### src/rtl/serial_add16_ctrl.sv
// serial_add16_ctrl: nibble-serial add/subtract through one 4-bit ripple adder, 3-state FSM

// fa4: 4-bit ripple-carry adder, also exposing the carry into bit 3 for overflow detection
module fa4 (
  input  logic [3:0] a_i,
  input  logic [3:0] b_i,
  input  logic       ci_i,
  output logic [3:0] s_o,
  output logic       co_o,
  output logic       c3_o
);
  logic [4:0] c;
  assign c[0] = ci_i;
  for (genvar i = 0; i < 4; i++) begin : g_bit
    assign s_o[i]   = a_i[i] ^ b_i[i] ^ c[i];
    assign c[i + 1] = (a_i[i] & b_i[i]) | (c[i] & (a_i[i] ^ b_i[i]));
  end
  assign co_o = c[4];
  assign c3_o = c[3];
endmodule

module serial_add16_ctrl #(
  parameter int NIBBLES = 4
) (
  input  logic                 clk,
  input  logic                 rst_n,
  input  logic                 start,
  input  logic                 sub,
  input  logic [4*NIBBLES-1:0] a,
  input  logic [4*NIBBLES-1:0] b,
  input  logic                 cin,
  output logic                 busy,
  output logic                 done,
  output logic [4*NIBBLES-1:0] sum,
  output logic                 cout,
  output logic                 ovf
);
  localparam int W  = 4 * NIBBLES;
  localparam int IW = NIBBLES > 1 ? $clog2(NIBBLES) : 1;
  localparam logic [1:0] IDLE = 2'd0;
  localparam logic [1:0] RUN  = 2'd1;
  localparam logic [1:0] DONE = 2'd2;

  logic          sync_q;
  logic [1:0]    state_q, state_d;
  logic [IW-1:0] idx_q, idx_d;
  logic [W-1:0]  a_q, a_d, b_q, b_d, res_q, res_d, sum_q, sum_d;
  logic          c_q, c_d, cout_q, cout_d, ovf_q, ovf_d;
  logic [3:0]    fs;
  logic          fco, fc3;
  logic [W-1:0]  res_n;
  logic          go, last;

  fa4 u_fa4 (
    .a_i (a_q[4*idx_q +: 4]),
    .b_i (b_q[4*idx_q +: 4]),
    .ci_i(c_q),
    .s_o (fs),
    .co_o(fco),
    .c3_o(fc3)
  );

  assign go   = start && (state_q != RUN);
  assign last = idx_q == IW'(NIBBLES - 1);
  assign busy = state_q == RUN;
  assign done = state_q == DONE;
  assign sum  = sum_q;
  assign cout = cout_q;
  assign ovf  = ovf_q;

  // reset release is retimed to clk so the FSM leaves reset one edge after deassertion
  always_ff @(posedge clk or negedge rst_n)
    if (!rst_n) sync_q <= 1'b0;
    else        sync_q <= 1'b1;

  // next-state: accept a new operation, step one slice per cycle, publish on the last slice
  always_comb begin
    state_d = state_q;
    idx_d   = idx_q;
    a_d     = a_q;
    b_d     = b_q;
    c_d     = c_q;
    res_d   = res_q;
    sum_d   = sum_q;
    cout_d  = cout_q;
    ovf_d   = ovf_q;
    res_n   = res_q;
    res_n[4*idx_q +: 4] = fs;
    if (go) begin
      state_d = RUN;
      idx_d   = '0;
      a_d     = a;
      b_d     = sub ? ~b : b;
      c_d     = sub | cin;
    end else if (state_q == RUN) begin
      res_d   = res_n;
      c_d     = fco;
      idx_d   = idx_q + IW'(1);
      state_d = last ? DONE : RUN;
      sum_d   = last ? res_n : sum_q;
      cout_d  = last ? fco : cout_q;
      ovf_d   = last ? (fc3 ^ fco) : ovf_q;
    end else if (state_q == DONE) begin
      state_d = IDLE;
    end
    if (!sync_q) begin
      state_d = IDLE;
      idx_d   = '0;
      a_d     = '0;
      b_d     = '0;
      c_d     = 1'b0;
      res_d   = '0;
      sum_d   = '0;
      cout_d  = 1'b0;
      ovf_d   = 1'b0;
    end
  end

  // state registers, cleared immediately by rst_n
  always_ff @(posedge clk or negedge rst_n)
    if (!rst_n) begin
      state_q <= IDLE;
      idx_q   <= '0;
      a_q     <= '0;
      b_q     <= '0;
      c_q     <= 1'b0;
      res_q   <= '0;
      sum_q   <= '0;
      cout_q  <= 1'b0;
      ovf_q   <= 1'b0;
    end else begin
      state_q <= state_d;
      idx_q   <= idx_d;
      a_q     <= a_d;
      b_q     <= b_d;
      c_q     <= c_d;
      res_q   <= res_d;
      sum_q   <= sum_d;
      cout_q  <= cout_d;
      ovf_q   <= ovf_d;
    end
endmodule

### config.mk
export PLATFORM = asap7
export DESIGN_NAME = serial_add16_ctrl
export DESIGN_NICKNAME = d
export VERILOG_FILES = /design/src/rtl/serial_add16_ctrl.sv
export SDC_FILE = /design/constraint.sdc
export NUM_CORES = 1
export LEC_CHECK = 0
export ABC_AREA = 1
export BUFFER_PORTS_ARGS = -buffer_cell BUFx2_ASAP7_75t_R
export CORE_AREA = 1 1 13.9 14.1
export CORNER = WC
export CTS_CLUSTER_SIZE = 12
export DETAILED_ROUTE_END_ITERATION = 12
export DIE_AREA = 0 0 14.9 15.1
export PLACE_DENSITY = 0.66
export SYNTH_ARGS = -nofsm -noshare
export SYNTH_HDL_FRONTEND = slang
export SYNTH_SLANG_ARGS = --single-unit
### constraint.sdc
# times in ps, capacitances in fF
create_clock -name clk -period 760 [get_ports clk]
set_input_delay 76 -clock clk [delete_from_list [all_inputs] [get_ports clk]]
set_output_delay 76 -clock clk [all_outputs]
set_load 5 [all_outputs]
[Word level (Yosys, flattened, before mapping)]
Index checks and enable logic that the tools add are counted.
Operators by class
  add/sub/neg operators: 2
  equality and inequality tests: 10
  shifts and indexed selects: 4
  multiplexer cells: 32
  bitwise gates (word level): 23
  reduce and logical (&&, ||, !) cells: 3
Operators by type and width (count)
  16-bit 2-to-1 mux: 12
  4-bit negation with 34-bit output: 1
  4-bit by 34-bit variable shift with 16-bit output (first input constant): 1
  4-bit by 34-bit indexed part select with 16-bit output: 1
  16-bit by 5-bit indexed part select with 4-bit output: 2
  16-bit bitwise mux: 1
  2-bit 2-to-1 mux: 8
  16-bit NOT: 1
  1-bit 2-to-1 mux: 11
  1-bit bitwise XOR: 9
  1-bit bitwise AND: 8
  2-bit by 1-bit inequality test with 1-bit output (second input constant): 3
  1-bit bitwise OR: 5
  2-bit equality test (second input constant): 2
  2-bit inequality test (second input constant): 2
  4-bit by 3-bit inequality test with 1-bit output (second input constant): 1
  3-bit by 2-bit inequality test with 1-bit output (second input constant): 1
  3-bit AND reduction: 1
  2-bit by 1-bit adder with 2-bit output (second input constant): 1
  2-bit by 1-bit equality test with 1-bit output (second input constant): 1
  2-bit AND reduction: 1
  1-bit logical AND: 1
Word-level totals
  bits in registers: 72
  input port bits: 37
  output and inout bits: 20
  logic and storage cells: 84

[Longest topological paths before layout]
Gate-level depths: netlist of the first run.
  word-level depth: 15
  mapped depth: 15
  mapped depth without buffers: 13

[By module]
Synthesis of the first run repeated with hierarchy kept, for this count alone.
Unflattened totals
  cells, all modules: 416
  area total of the unflattened synthesis: 60.682 um^2
By module, submodules not included
  serial_add16_ctrl: times used 1, cells each 404, area an instance 59.282 um^2, sequential area each 25.777 um^2
  fa4: times used 1, cells each 12, area an instance 1.400 um^2, sequential area each 0.000 um^2

[Worst setup path before layout of the first run]
No wires, ideal clock.
  kind: reg2reg
  start: register idx_q[0]
  end: register sum_q[3] (netlist: sum[3])
  setup time: 37.5 ps
  arrival time: 632.8 ps
  data required time: 722.5 ps
  path slack: 89.7 ps
  cell stages (with the launch flop): 15
  buffers on the path: 2
  period minus slack after synthesis: 670.3 ps
  path through: DFFASRHQNx1 BUFx6f NAND2x1 BUFx3 OAI22x1 NOR2x1 FAx1 FAx1 INVx1 FAx1 FAx1 INVx1 NAND2x1 NAND2x1 OAI21x1
Between the ends
  word-level cells in the longest chain between the ends: 15
  elaborated cells between the ends (all ways): 30
  those cells by class: 1 x add/sub; 2 x eq/ne; 4 x shift; 5 x mux; 17 x bitwise; 1 x reduce/logical
Ends and longest elaborated chain
  start: declaration: RTL line 46  | logic [IW-1:0] idx_q, idx_d;
  start signal: assignment: RTL line 133  | idx_q <= idx_d;
  16-bit by 5-bit indexed part select with 4-bit output, on equally long branches: RTL line 55, 56
  1-bit bitwise XOR: RTL line 15, 16
  1-bit bitwise AND: RTL line 16  | assign c[i + 1] = (a_i[i] & b_i[i]) | (c[i] & (a_i[i] ^ b_i[i]));
  1-bit bitwise OR: RTL line 16
  1-bit bitwise AND: RTL line 16
  1-bit bitwise OR: RTL line 16
  1-bit bitwise AND: RTL line 16
  1-bit bitwise OR: RTL line 16
  1-bit bitwise XOR: RTL line 15  | assign s_o[i] = a_i[i] ^ b_i[i] ^ c[i];
  4-bit by 34-bit indexed part select with 16-bit output: RTL line 88  | res_n[4*idx_q +: 4] = fs;
  16-bit bitwise mux: RTL line 88
  16-bit 2-to-1 mux: RTL line 100  | sum_d = last ? res_n : sum_q;
  16-bit 2-to-1 mux: RTL line 95  | end else if (state_q == RUN) begin
  16-bit 2-to-1 mux: RTL line 89  | if (go) begin
  16-bit 2-to-1 mux: RTL line 106  | if (!sync_q) begin
  end signal: assignment: RTL line 138  | sum_q <= sum_d;
  end: declaration: RTL line 47  | logic [W-1:0] a_q, a_d, b_q, b_d, res_q, res_d, sum_q, sum_d;
Several ways; a longest one is shown, not always the timed one. The select of a mux whose other input is x is not followed.
A chain may end at the register's enable or synchronous reset.

[Worst setup path in the final report of the first run]
  start: register idx_q[0]
  end: register sum_q[6] (netlist: sum[6])
Same word-level chain as after synthesis.

==> summary.md, run 1 <==
| Metric | Value |
|---|---|
| Rows | `48` |
| Most used DFF post-synth | `DFFASRHQNx1` |
| Status | `finished, final reports clean` |
| DR DRC count | `0` |
| Post-CTS Resized | `0` |
| Top-area cell type share of the netlist area | `0.4515` |
| Post-layout net count | `around 550` |
| Fin. Hold Viols | `0` |
| Worst min path class | `in2reg` |
| Total core area | `approximately 170 um^2` |
| DR WL M3 | `520 um` |
| Max Slew Vio Count | `0` |
| Clk sink count | `70` |
| Clk pin slew, worst setup/hold paths | `around 33 ps` |
| Post-synth cell types | `24` |
| RSZ-0062 raised after global routing | `no` |
| Seq/Total Area, Yosys | `0.4515` |
| CTS tree | `built` |
| Pwr dens | `about 2800 mW/mm^2` |
| Worst-Margin Slew | `~230 ps` |
| Worst EP required | `approximately 820 ps` |
| XOR/XNOR Fraction of Synth Area | `0.04639` |
| Setup CP Type | `reg2reg` |
| DIE WIDTH | `14.90 um` |
| Routed M4 length | `about 97 um` |
| Register Area | `26.54 um^2` |
| Setup violators final | `0` |
| Final HPWL DP | `a little over 800 um` |
| Remaining Overflow, GRT | `0` |
| Synthesized instance count | `between 300 and 400` |
| Yosys top cell by area | `DFFASRHQNx1` |
| Max VDD drop | `887.9 uV` |
| # diodes | `0` |
| CP cell instances | `NAND2x1 -> OAI22x1 -> NOR2x1 -> FAx1 -> FAx1 -> INVx1 -> FAx1 -> NAND2x1 -> NAND2x1 -> OAI21x1` |
| Worst-path maximum fanout | `8` |
| Initial Util | `0.3529` |
| # fillers | `808` |
| Routed len/inst | `around 1.8 um` |
| GPL Wtd Cong | `approximately 0.56` |
| Buf/Inv on CP | `1` |
| Port Buf Inserts | `56` |
| Final min period | `723.4 ps` |
| Mean Syn Cell Area | `between 0.15 and 0.2 um^2` |
| Dpl ws | `between 30 and 40 ps` |
| Final setup TNS | `0 ps` |
| Initial DRC count | `90` |
| Post-DRT Antenna Nets | `0` |
| # IOs | `57` |
| Wl on M2 | `about 440 um` |
| Max incr delay on CP | `180 ps` |
| Post-synthesis compound-gate area fraction | `0.2808` |
| Most common cell in the synthesized netlist | `DFFASRHQNx1` |
| Adder-Cell Fraction of Synth Area | `0.01389` |
| Cell family with most CP delay | `adder cells` |
| Final period util | `0.9518` |
| DR pass1 iterations | `4` |
| Crit end category | `register` |
| H-tree levels | `3` |
| Total track usage | `0.06299` |
| Simple-gate share of the synthesized area | `0.1305` |
| Synth warnings | `1` |
| Post-Syn Area | `58.77 um^2` |
| Largest family of logic cells by synthesized area | `compound AO/OA/AOI/OAI gates` |
| Arr. time, crit path | `slightly below 800 ps` |
| Fraction of layout cells with a size suffix above 1 | `0.2622` |
| Root buf cell | `BUFx4` |
| DRT Wirelength | `about 1.1 mm` |
| Max cap viols | `0` |
| Via Count | `between 3000 and 4000` |
| Crit start category | `register` |
| Slew headroom | `0.2845` |
| Die ar. | `between 200 and 250 um^2` |
| Vias per inst | `roughly 6.2` |
| Fmax | `roughly 1400 MHz` |
| Async S/R FF share, synth | `1.000` |
| Largest net degree at the start of global routing | `between 60 and 70` |
| Area Growth Syn to Fin | `17.41%` |
| Worst-Skew Late Latency | `between 90 and 100 ps` |
| Postcts setup bufs | `0` |
| CTS max path bufs | `2` |
| Seq cells post-synth | `70` |
| Clock skew | `approximately 6 ps` |
| DIE HEIGHT | `around 15 um` |
| Crit-path slowest cell | `FAx1` |
| Leading post-synthesis cells by instance count | `DFFASRHQNx1 (70), NAND2x1 (56), OAI21x1 (56), AOI21x1 (49), INVx1 (36)` |
| Vias in the first global route | `approximately 3600` |
| CTS Buf Count | `9` |
| Leak Pwr | `643.9 nW` |
| CTS Hold Bufs | `0` |
| Top post-synthesis cells by area | `DFFASRHQNx1 (45%), OAI21x1 (11%), AOI21x1 (9.7%)` |
| Global-route wire length before repair | `approximately 1.8 mm` |
| Multi-input logic area | `approximately 28 um^2` |
| Final worst slack | `around 37 ps` |
where the power goes:
part           internal [mW]  switching [mW]
Clock                 0.0315          0.0291
Combinational         0.0220          0.0373
Sequential            0.0679         0.00673
Total                  0.121          0.0731
final cells by class:
type / count / area share
multi-input cells: 244 / 0.4016
tie cells: 71 / 0.04500
well taps: 96 / 0.04057
inverters: 39 / 0.02535
clock inverters: 2 / 0.002113
repair buffers: 71 / 0.07691
flip-flops and latches: 70 / 0.3845
clock buffers: 14 / 0.02387
path summary, 6_finish.rpt:
kind,from,to,slack [ps],depth (start not counted)
hold / removal,a[5],a_q[5],13,2
hold reg to reg,b_q[13],b_q[13],85,1
max in group asynchronous,rst_n,a_q[0],548,2
setup reg to reg,idx_q[0],sum[6],37,10
setup / recovery,idx_q[0],sum[6],37,10
min in group asynchronous,rst_n,sum[1],14,1
cell usage in the layout (no fill, tap or decap), types with 3 or more instances in the layout:
master / instances
TIEHIx1: 71
DFFASRHQNx1: 70
BUFx2: 68
NAND2x1: 56
OAI21x1: 56
AOI21x1: 49
INVx1: 36
XOR2x2: 17
OA21x2: 16
OR3x1: 12
OAI22x1: 10
NOR2x1: 9
BUFx4: 9
OA22x2: 6
FAx1: 4
BUFx3: 4
INVx2: 3
state kept, by name, summed over array words and instances (netlist names):
| name | count |
|---|---|
| cout | 1 |
| sync_q | 1 |
| res_q | 14 |
| b_q | 16 |
| idx_q | 2 |
| a_q | 16 |
| sum | 16 |
| c_q | 1 |
| ovf | 1 |
| state_q | 2 |
layer usage:
metal | track usage | part of all wire | vias to the layer above
M4 | 0.02737 | 0.089 | 29
M7 | 0 | 0 | -
M3 | 0.1177 | 0.48 | 191
M1 | - | - | 1421
M2 | 0.1477 | 0.41 | 2148
M6 | 0 | 0 | 0
M5 | 0.01635 | 0.025 | 0
logic make-up after synthesis:
logic type | Yosys count
other | 1
and+or+nand+nor | 84
adders and majority gates | 4
DFF | 70
buffers and inverters | 67
xor gates and xnor gates | 17
AOI/OAI and AO/OA | 139
per-stage QoR:
| stage | cell area (um^2) | utilization | hold slack, ps | cells | total power [mW] |
|---|---|---|---|---|---|
| 2_1_floorplan | 61.83 | - | 47.75 | 452 | 0.1251 |
| 3_3_place_gp | 67.21 | 0.4035 | 84.68 | 591 | 0.1358 |
| 3_5_place_dp | 67.21 | 0.4035 | 85.71 | 591 | 0.1364 |
| 4_1_cts | 69.01 | 0.4143 | 9.289 | 607 | 0.1970 |
| 5_1_grt | 69.01 | 0.4143 | 4.065 | 607 | 0.2034 |
| 6_report | 69.01 | 0.4143 | 13.05 | 607 | 0.1951 |
(Power assumes the default switching activity.)
==> run 2: changes to the inputs <==
ABC_AREA = default   (was 1)
clock period = 920 ps   (was 760 ps; I/O delays follow)
==> run 2 against run 1 <==
Net effect:
- clock skew rose by 1.2 ps
- sequential share of layout area is 3.1 points higher
- clock power fell by 14%
- via count down 9.8%
- combinational power shrank 48%
- sequential cell count fell by 2
- area after synthesis fell by 0.62%
- final cell count fell by 9.2%
- worst setup slack better by 120 ps
- synthesized cell count increased by 5.0%
- core utilization shrank 4.2 points
- critical endpoint is now res_q[11]
==> summary.md, run 2 <==
| Metric | Value |
|---|---|
| Status | `finished, final reports clean` |
| Crit start category | `register` |
| # IOs | `57` |
| DIE WIDTH | `roughly 15 um` |
| Commonest non-fill, non-tap cell in the layout | `TIEHIx1` |
| Clk sink count | `68` |
| Worst EP required | `roughly 980 ps` |
| RSZ-0062 raised after global routing | `no` |
| Via Count | `about 3400` |
| Async S/R FF share, synth | `1.000` |
| Post-synth cell types | `26` |
| Sw Share | `0.3118` |
| Slew headroom | `0.1618` |
| Combinational power share | `0.231` |
| Area Growth Syn to Fin | `6.192%` |
| Most used DFF post-synth | `DFFASRHQNx1` |
| Final HPWL DP | `711.8 um` |
| Top-area cell type share of the netlist area | `0.4413` |
| Largest net degree at the start of global routing | `between 60 and 70` |
| CTS Buf Count | `9` |
| Pwr dens | `around 2200 mW/mm^2` |
| Setup violators final | `0` |
| Clk pin slew, worst setup/hold paths | `roughly 32 ps` |
| Dpl cell area | `60.13 um^2` |
| Seq cells post-synth | `68` |
| Initial Util | `0.3507` |
| Worst min path class | `in2async` |
| CTS max path bufs | `2` |
| Dpl ws | `about 150 ps` |
| # diodes | `0` |
| Final min period | `between 700 and 800 ps` |
| Most common cell in the synthesized netlist | `DFFASRHQNx1` |
| Leading post-synthesis cells by instance count | `DFFASRHQNx1 (68), NAND2x1 (66), OA211x2 (65), BUFx3 (35), BUFx2 (34)` |
| Post-Syn Area | `around 58 um^2` |
| Final std cells w/o fill | `551` |
| Post-CTS Resized | `0` |
| Int Power | `between 0.09 and 0.1 mW` |
| Commonest cells after routing, fill and taps aside | `TIEHIx1 (69), DFFASRHQNx1 (68), NAND2x1 (66)` |
| Final period util | `0.8322` |
| Setup CP Type | `reg2reg` |
| Root buf cell | `BUFx4` |
| Reg2reg start | `idx_q[1]` |
| DR pass1 iterations | `3` |
| Switching power | `approximately 0.042 mW` |
| Post-layout net count | `492` |
| DRT Wirelength | `997 um` |
| Die ar. | `about 220 um^2` |
| Total core area | `166.6 um^2` |
| Postcts setup bufs | `0` |
| Cells after DPL | `roughly 540` |
| Arr. time, crit path | `between 800 and 900 ps` |
| Critical Path Start | `idx_q[1]` |
| Rows | `48` |
| Final worst slack | `about 150 ps` |
| H-tree levels | `3` |
| Final core area utilization | `0.3724` |
| DR DRC count | `0` |
| DIE HEIGHT | `between 15 and 20 um` |
| Vias per inst | `around 6.2` |
| Fraction of layout cells with a size suffix above 1 | `0.4088` |
| Total track usage | `0.05583` |
| Global-route wire length before repair | `1.602 mm` |
| Worst-Skew Late Latency | `around 91 ps` |
| Post-DRT Antenna Nets | `0` |
| Crit end category | `register` |
| Max cap viols | `0` |
| Max VDD drop | `roughly 700 uV` |
| Synth warnings | `1` |
| Remaining Overflow, GRT | `0` |
| Clk pwr share | `0.383` |
| Yosys top cell by area | `DFFASRHQNx1` |
| Design Area, Final | `a little over 60 um^2` |
| Vias in the first global route | `~3200` |
| Fin. Hold Viols | `0` |
| Initial DRC count | `between 100 and 150` |
| Mean Syn Cell Area | `~0.15 um^2` |
| Top post-synthesis cells by area | `DFFASRHQNx1 (44%), OA211x2 (13%), NAND2x1 (9.9%)` |
| Seq/Total Area, Yosys | `0.4413` |
| CTS Hold Bufs | `0` |
| Worst-Margin Slew | `268.2 ps` |
| Synthesized instance count | `roughly 400` |
| Final setup TNS | `0 ps` |
| Routed len/inst | `1.809 um` |
| Port Buf Inserts | `56` |
| Leak Pwr | `574.7 nW` |
| Clock skew | `7.206 ps` |
| Fmax | `approximately 1300 MHz` |
| Worst-path maximum fanout | `18` |
| GPL Wtd Cong | `approximately 0.55` |
| Max Slew Vio Count | `0` |
| Seq pwr share | `0.386` |
| CTS tree | `built` |
[run 2: cell types whose count changed after synthesis, sizes merged, moves of 11 or more]
| cell | previous run | this run |
|---|---|---|
| AO21 | 0 | 17 |
| AOI21 | 49 | 5 |
| BUF | 28 | 88 |
| NOR2 | 11 | 0 |
| OA21 | 16 | 4 |
| OA211 | 0 | 65 |
| OAI21 | 56 | 5 |
[run 2: worst paths after layout]
check | to | slack [ps] | cells past startpoint
min in group clk | state_q[1] | 40 | 3
hold / removal | sum[1] | 23 | 1
max in group asynchronous | a_q[5] | 696 | 2
setup / recovery | res_q[11] | 154 | 10
setup reg to reg | res_q[11] | 154 | 10
hold reg to reg | sum[13] | 84 | 1
[run 2: layout make-up]
cell class | count | area, um^2
clock buffer | 15 | 1.895
fill | 799 | 104.5
multi-input combinational | 213 | 22.77
sequential | 68 | 25.78
tap | 96 | 2.799
inverter | 31 | 1.443
timing repair buffer | 59 | 4.316
tie | 69 | 3.018
[run 2: per-layer routing]
metal  share of wire  routed length, um  global-route usage
M4             0.084                 84             0.02339
M2              0.39                387              0.1275
M7                 0                  0                   0
M5             0.031                 31             0.01708
M3              0.49                493              0.1058
M6                 0                  0                   0
[run 2: per-stage QoR]
step | hold WS, ps | power [mW]
6_report | 23.26 | 0.1356
5_1_grt | 23.64 | 0.1404
4_1_cts | 25.68 | 0.1361
3_5_place_dp | 86.55 | 0.08475
3_3_place_gp | 84.83 | 0.08449
2_1_floorplan | 63.75 | 0.08370
[run 2: power by group through the flow]
stage	clock, mW	combinational [mW]	sequential, mW
after global placement	0	0.0310	0.0535
after CTS	0.0524	0.0313	0.0524
after floorplan	0	0.0313	0.0524
final	0.0520	0.0313	0.0523
after global routing	0.0546	0.0331	0.0526
after detailed placement	0	0.0312	0.0535
[run 2: worst max-delay path, cell delays in order (launching register included)]
cell and delay [ps]:
DFFASRHQNx1 172, INVx3 79, AO21x1 44, OR2x2 27, OA21x2 37, FAx1 36, FAx1 40, INVx1 30
FAx1 65, FAx1 135, OA211x2 68
[run 2: cell families after synthesis]
group           Yosys count  share of synthesized area
buf+inv                 119                     0.1682
compound gates           98                     0.1867
other cells               1                  0.0007489
flops                    68                     0.4413
xor+xnor                 17                    0.04668
simple gates             94                     0.1423
fa+ha+maj                 4                    0.01398
==> run 3: changes to the inputs <==
ABC_AREA = 1   (was default)
PLACE_DENSITY = 0.68   (was 0.66)
clock period = 680 ps   (was 920 ps; I/O delays follow)
==> run 3 against run 2 <==
Net effect:
- wire length is 9.4% higher
- via count is 12% higher
- clock power is 32% higher
- core utilization is 5.3 points higher
- clock skew is 0.78 ps lower
- count of clock-buffer cells in the layout is 2 lower
- die area stayed put
- critical endpoint is now sum[3]
- largest power group unchanged
==> summary.md, run 3 (same netlist as run 1, synthesis figures left out) <==
| Metric | Value |
|---|---|
| Post-layout net count | `about 570` |
| Crit end category | `register` |
| Slew headroom | `0.2521` |
| Leak Pwr | `674.0 nW` |
| DRT Wirelength | `approximately 1.1 mm` |
| Global-route wire length before repair | `approximately 1.8 mm` |
| DIE WIDTH | `roughly 15 um` |
| Worst min path class | `in2reg` |
| Final period util | `0.9565` |
| Final min period | `about 650 ps` |
| Clk sink count | `70` |
| Setup CP Type | `reg2reg` |
| FF-to-FF setup slack | `30 ps` |
| Final worst slack | `approximately 30 ps` |
| Fraction of layout cells with a size suffix above 1 | `0.2943` |
| Max Slew Vio Count | `0` |
| Tot Pwr | `approximately 0.22 mW` |
| Pwr dens | `roughly 3100 mW/mm^2` |
| Status | `finished, final reports clean` |
| Largest net degree at the start of global routing | `50` |
| Clk pin slew, worst setup/hold paths | `around 34 ps` |
| # IOs | `57` |
| Total track usage | `0.06253` |
| Worst-path maximum fanout | `6` |
| Fin. Hold Viols | `0` |
| Final HPWL DP | `826.1 um` |
| Total core area | `approximately 170 um^2` |
| Worst-Margin Slew | `239.3 ps` |
| Root buf cell | `BUFx4` |
| Commonest cells after routing, fill and taps aside | `BUFx2 (84), TIEHIx1 (71), DFFASRHQNx1 (70)` |
| Clock skew | `~6.4 ps` |
| Area Growth Syn to Fin | `20.47%` |
| Vias per inst | `slightly above 6` |
| Worst-Skew Late Latency | `a little over 90 ps` |
| DR DRC count | `0` |
| DR pass1 iterations | `3` |
| Initial DRC count | `approximately 110` |
| Vias in the first global route | `~3600` |
| Fmax | `around 1500 MHz` |
| Crit start category | `register` |
| Max cap viols | `0` |
| Max VDD drop | `slightly above 900 uV` |
| # fillers | `roughly 860` |
| Arr. time, crit path | `~710 ps` |
| Worst EP required | `738 ps` |
| Dpl ws | `-34.76 ps` |
| H-tree levels | `3` |
| CTS Buf Count | `9` |
| Routed len/inst | `1.743 um` |
| GPL Wtd Cong | `0.5698` |
| Via Count | `3819` |
| Setup violators final | `0` |
| CTS tree | `built` |
| Rows | `48` |
| Post-DRT Antenna Nets | `0` |
| Commonest non-fill, non-tap cell in the layout | `BUFx2` |
| DIE HEIGHT | `roughly 15 um` |
| Port Buf Inserts | `56` |
| Initial Util | `0.3529` |
| Die ar. | `roughly 220 um^2` |
| Remaining Overflow, GRT | `0` |
| CTS max path bufs | `2` |
| # diodes | `0` |
==> run 3: cell type report <==
| class | instances | area [um^2] | area share |
|---|---|---|---|
| clock buffers | 13 | 1.648 | 0.02327 |
| clock inverters | 2 | 0.1604 | 0.002265 |
| flip-flops and latches | 70 | 26.54 | 0.3748 |
| repair buffers | 91 | 6.911 | 0.09761 |
| inverters | 39 | 1.750 | 0.02471 |
| well taps | 96 | 2.799 | 0.03954 |
| multi-input cells | 244 | 27.89 | 0.3939 |
| tie cells | 71 | 3.106 | 0.04386 |
==> run 3: per-layer routing <==
metal	vias up	routed length, um	track usage
M5	0	29	0.01561
M3	161	550	0.1214
M4	30	88	0.02876
M7	-	0	0
M2	2168	422	0.1401
M1	1460	-	-
M6	0	0	0
==> run 3: path summary, 6_finish.rpt <==
kind | startpoint | endpoint | cells after the start
min in group asynchronous | rst_n | sum[1] | 1
max reg2reg | idx_q[1] | sum[3] | 14
min reg2reg | b_q[6] | b_q[6] | 1
min | a[8] | a_q[8] | 2
max | idx_q[1] | sum[3] | 14
max in group asynchronous | rst_n | sum[11] | 2
==> run 3: stage by stage <==
stage               TNS, ps  cells    util  cell area, um^2  hold WS, ps
floorplan                 0    452       -            61.83        39.75
global placement     -173.2    594  0.4048            67.42        84.67
detailed placement   -354.6    594  0.4048            67.42        84.91
CTS                       0    612  0.4186            69.72        1.794
global route         -15.96    626  0.4251            70.80       0.3433
finish                    0    626  0.4251            70.80        8.062
==> run 3: report_power, final <==
group	switching, mW	leakage, nW	internal, mW
logic	0.0432	502	0.0266
registers	0.00684	140	0.0759
clock network	0.0327	31.5	0.0360
==> run 3: critical path, cell delays in order (launching register included) <==
cell,delay [ps]
DFFASRHQNx1,98
BUFx6f,40
NOR2x2,18
INVx2,26
OAI22x1,24
NOR2x1,28
FAx1,42
FAx1,42
INVx1,30
FAx1,56
FAx1,81
INVx1,45
NAND2x1,34
NAND2x1,25
OAI21x1,23
==> run 3: repair_timing <==
action	in CTS	in global routing
pin swaps	1	2
setup buffers	3	2
hold buffers	0	12
resized for setup	4	1
endpoints found under the setup margin	15	7
hold endpoints to repair	0	12
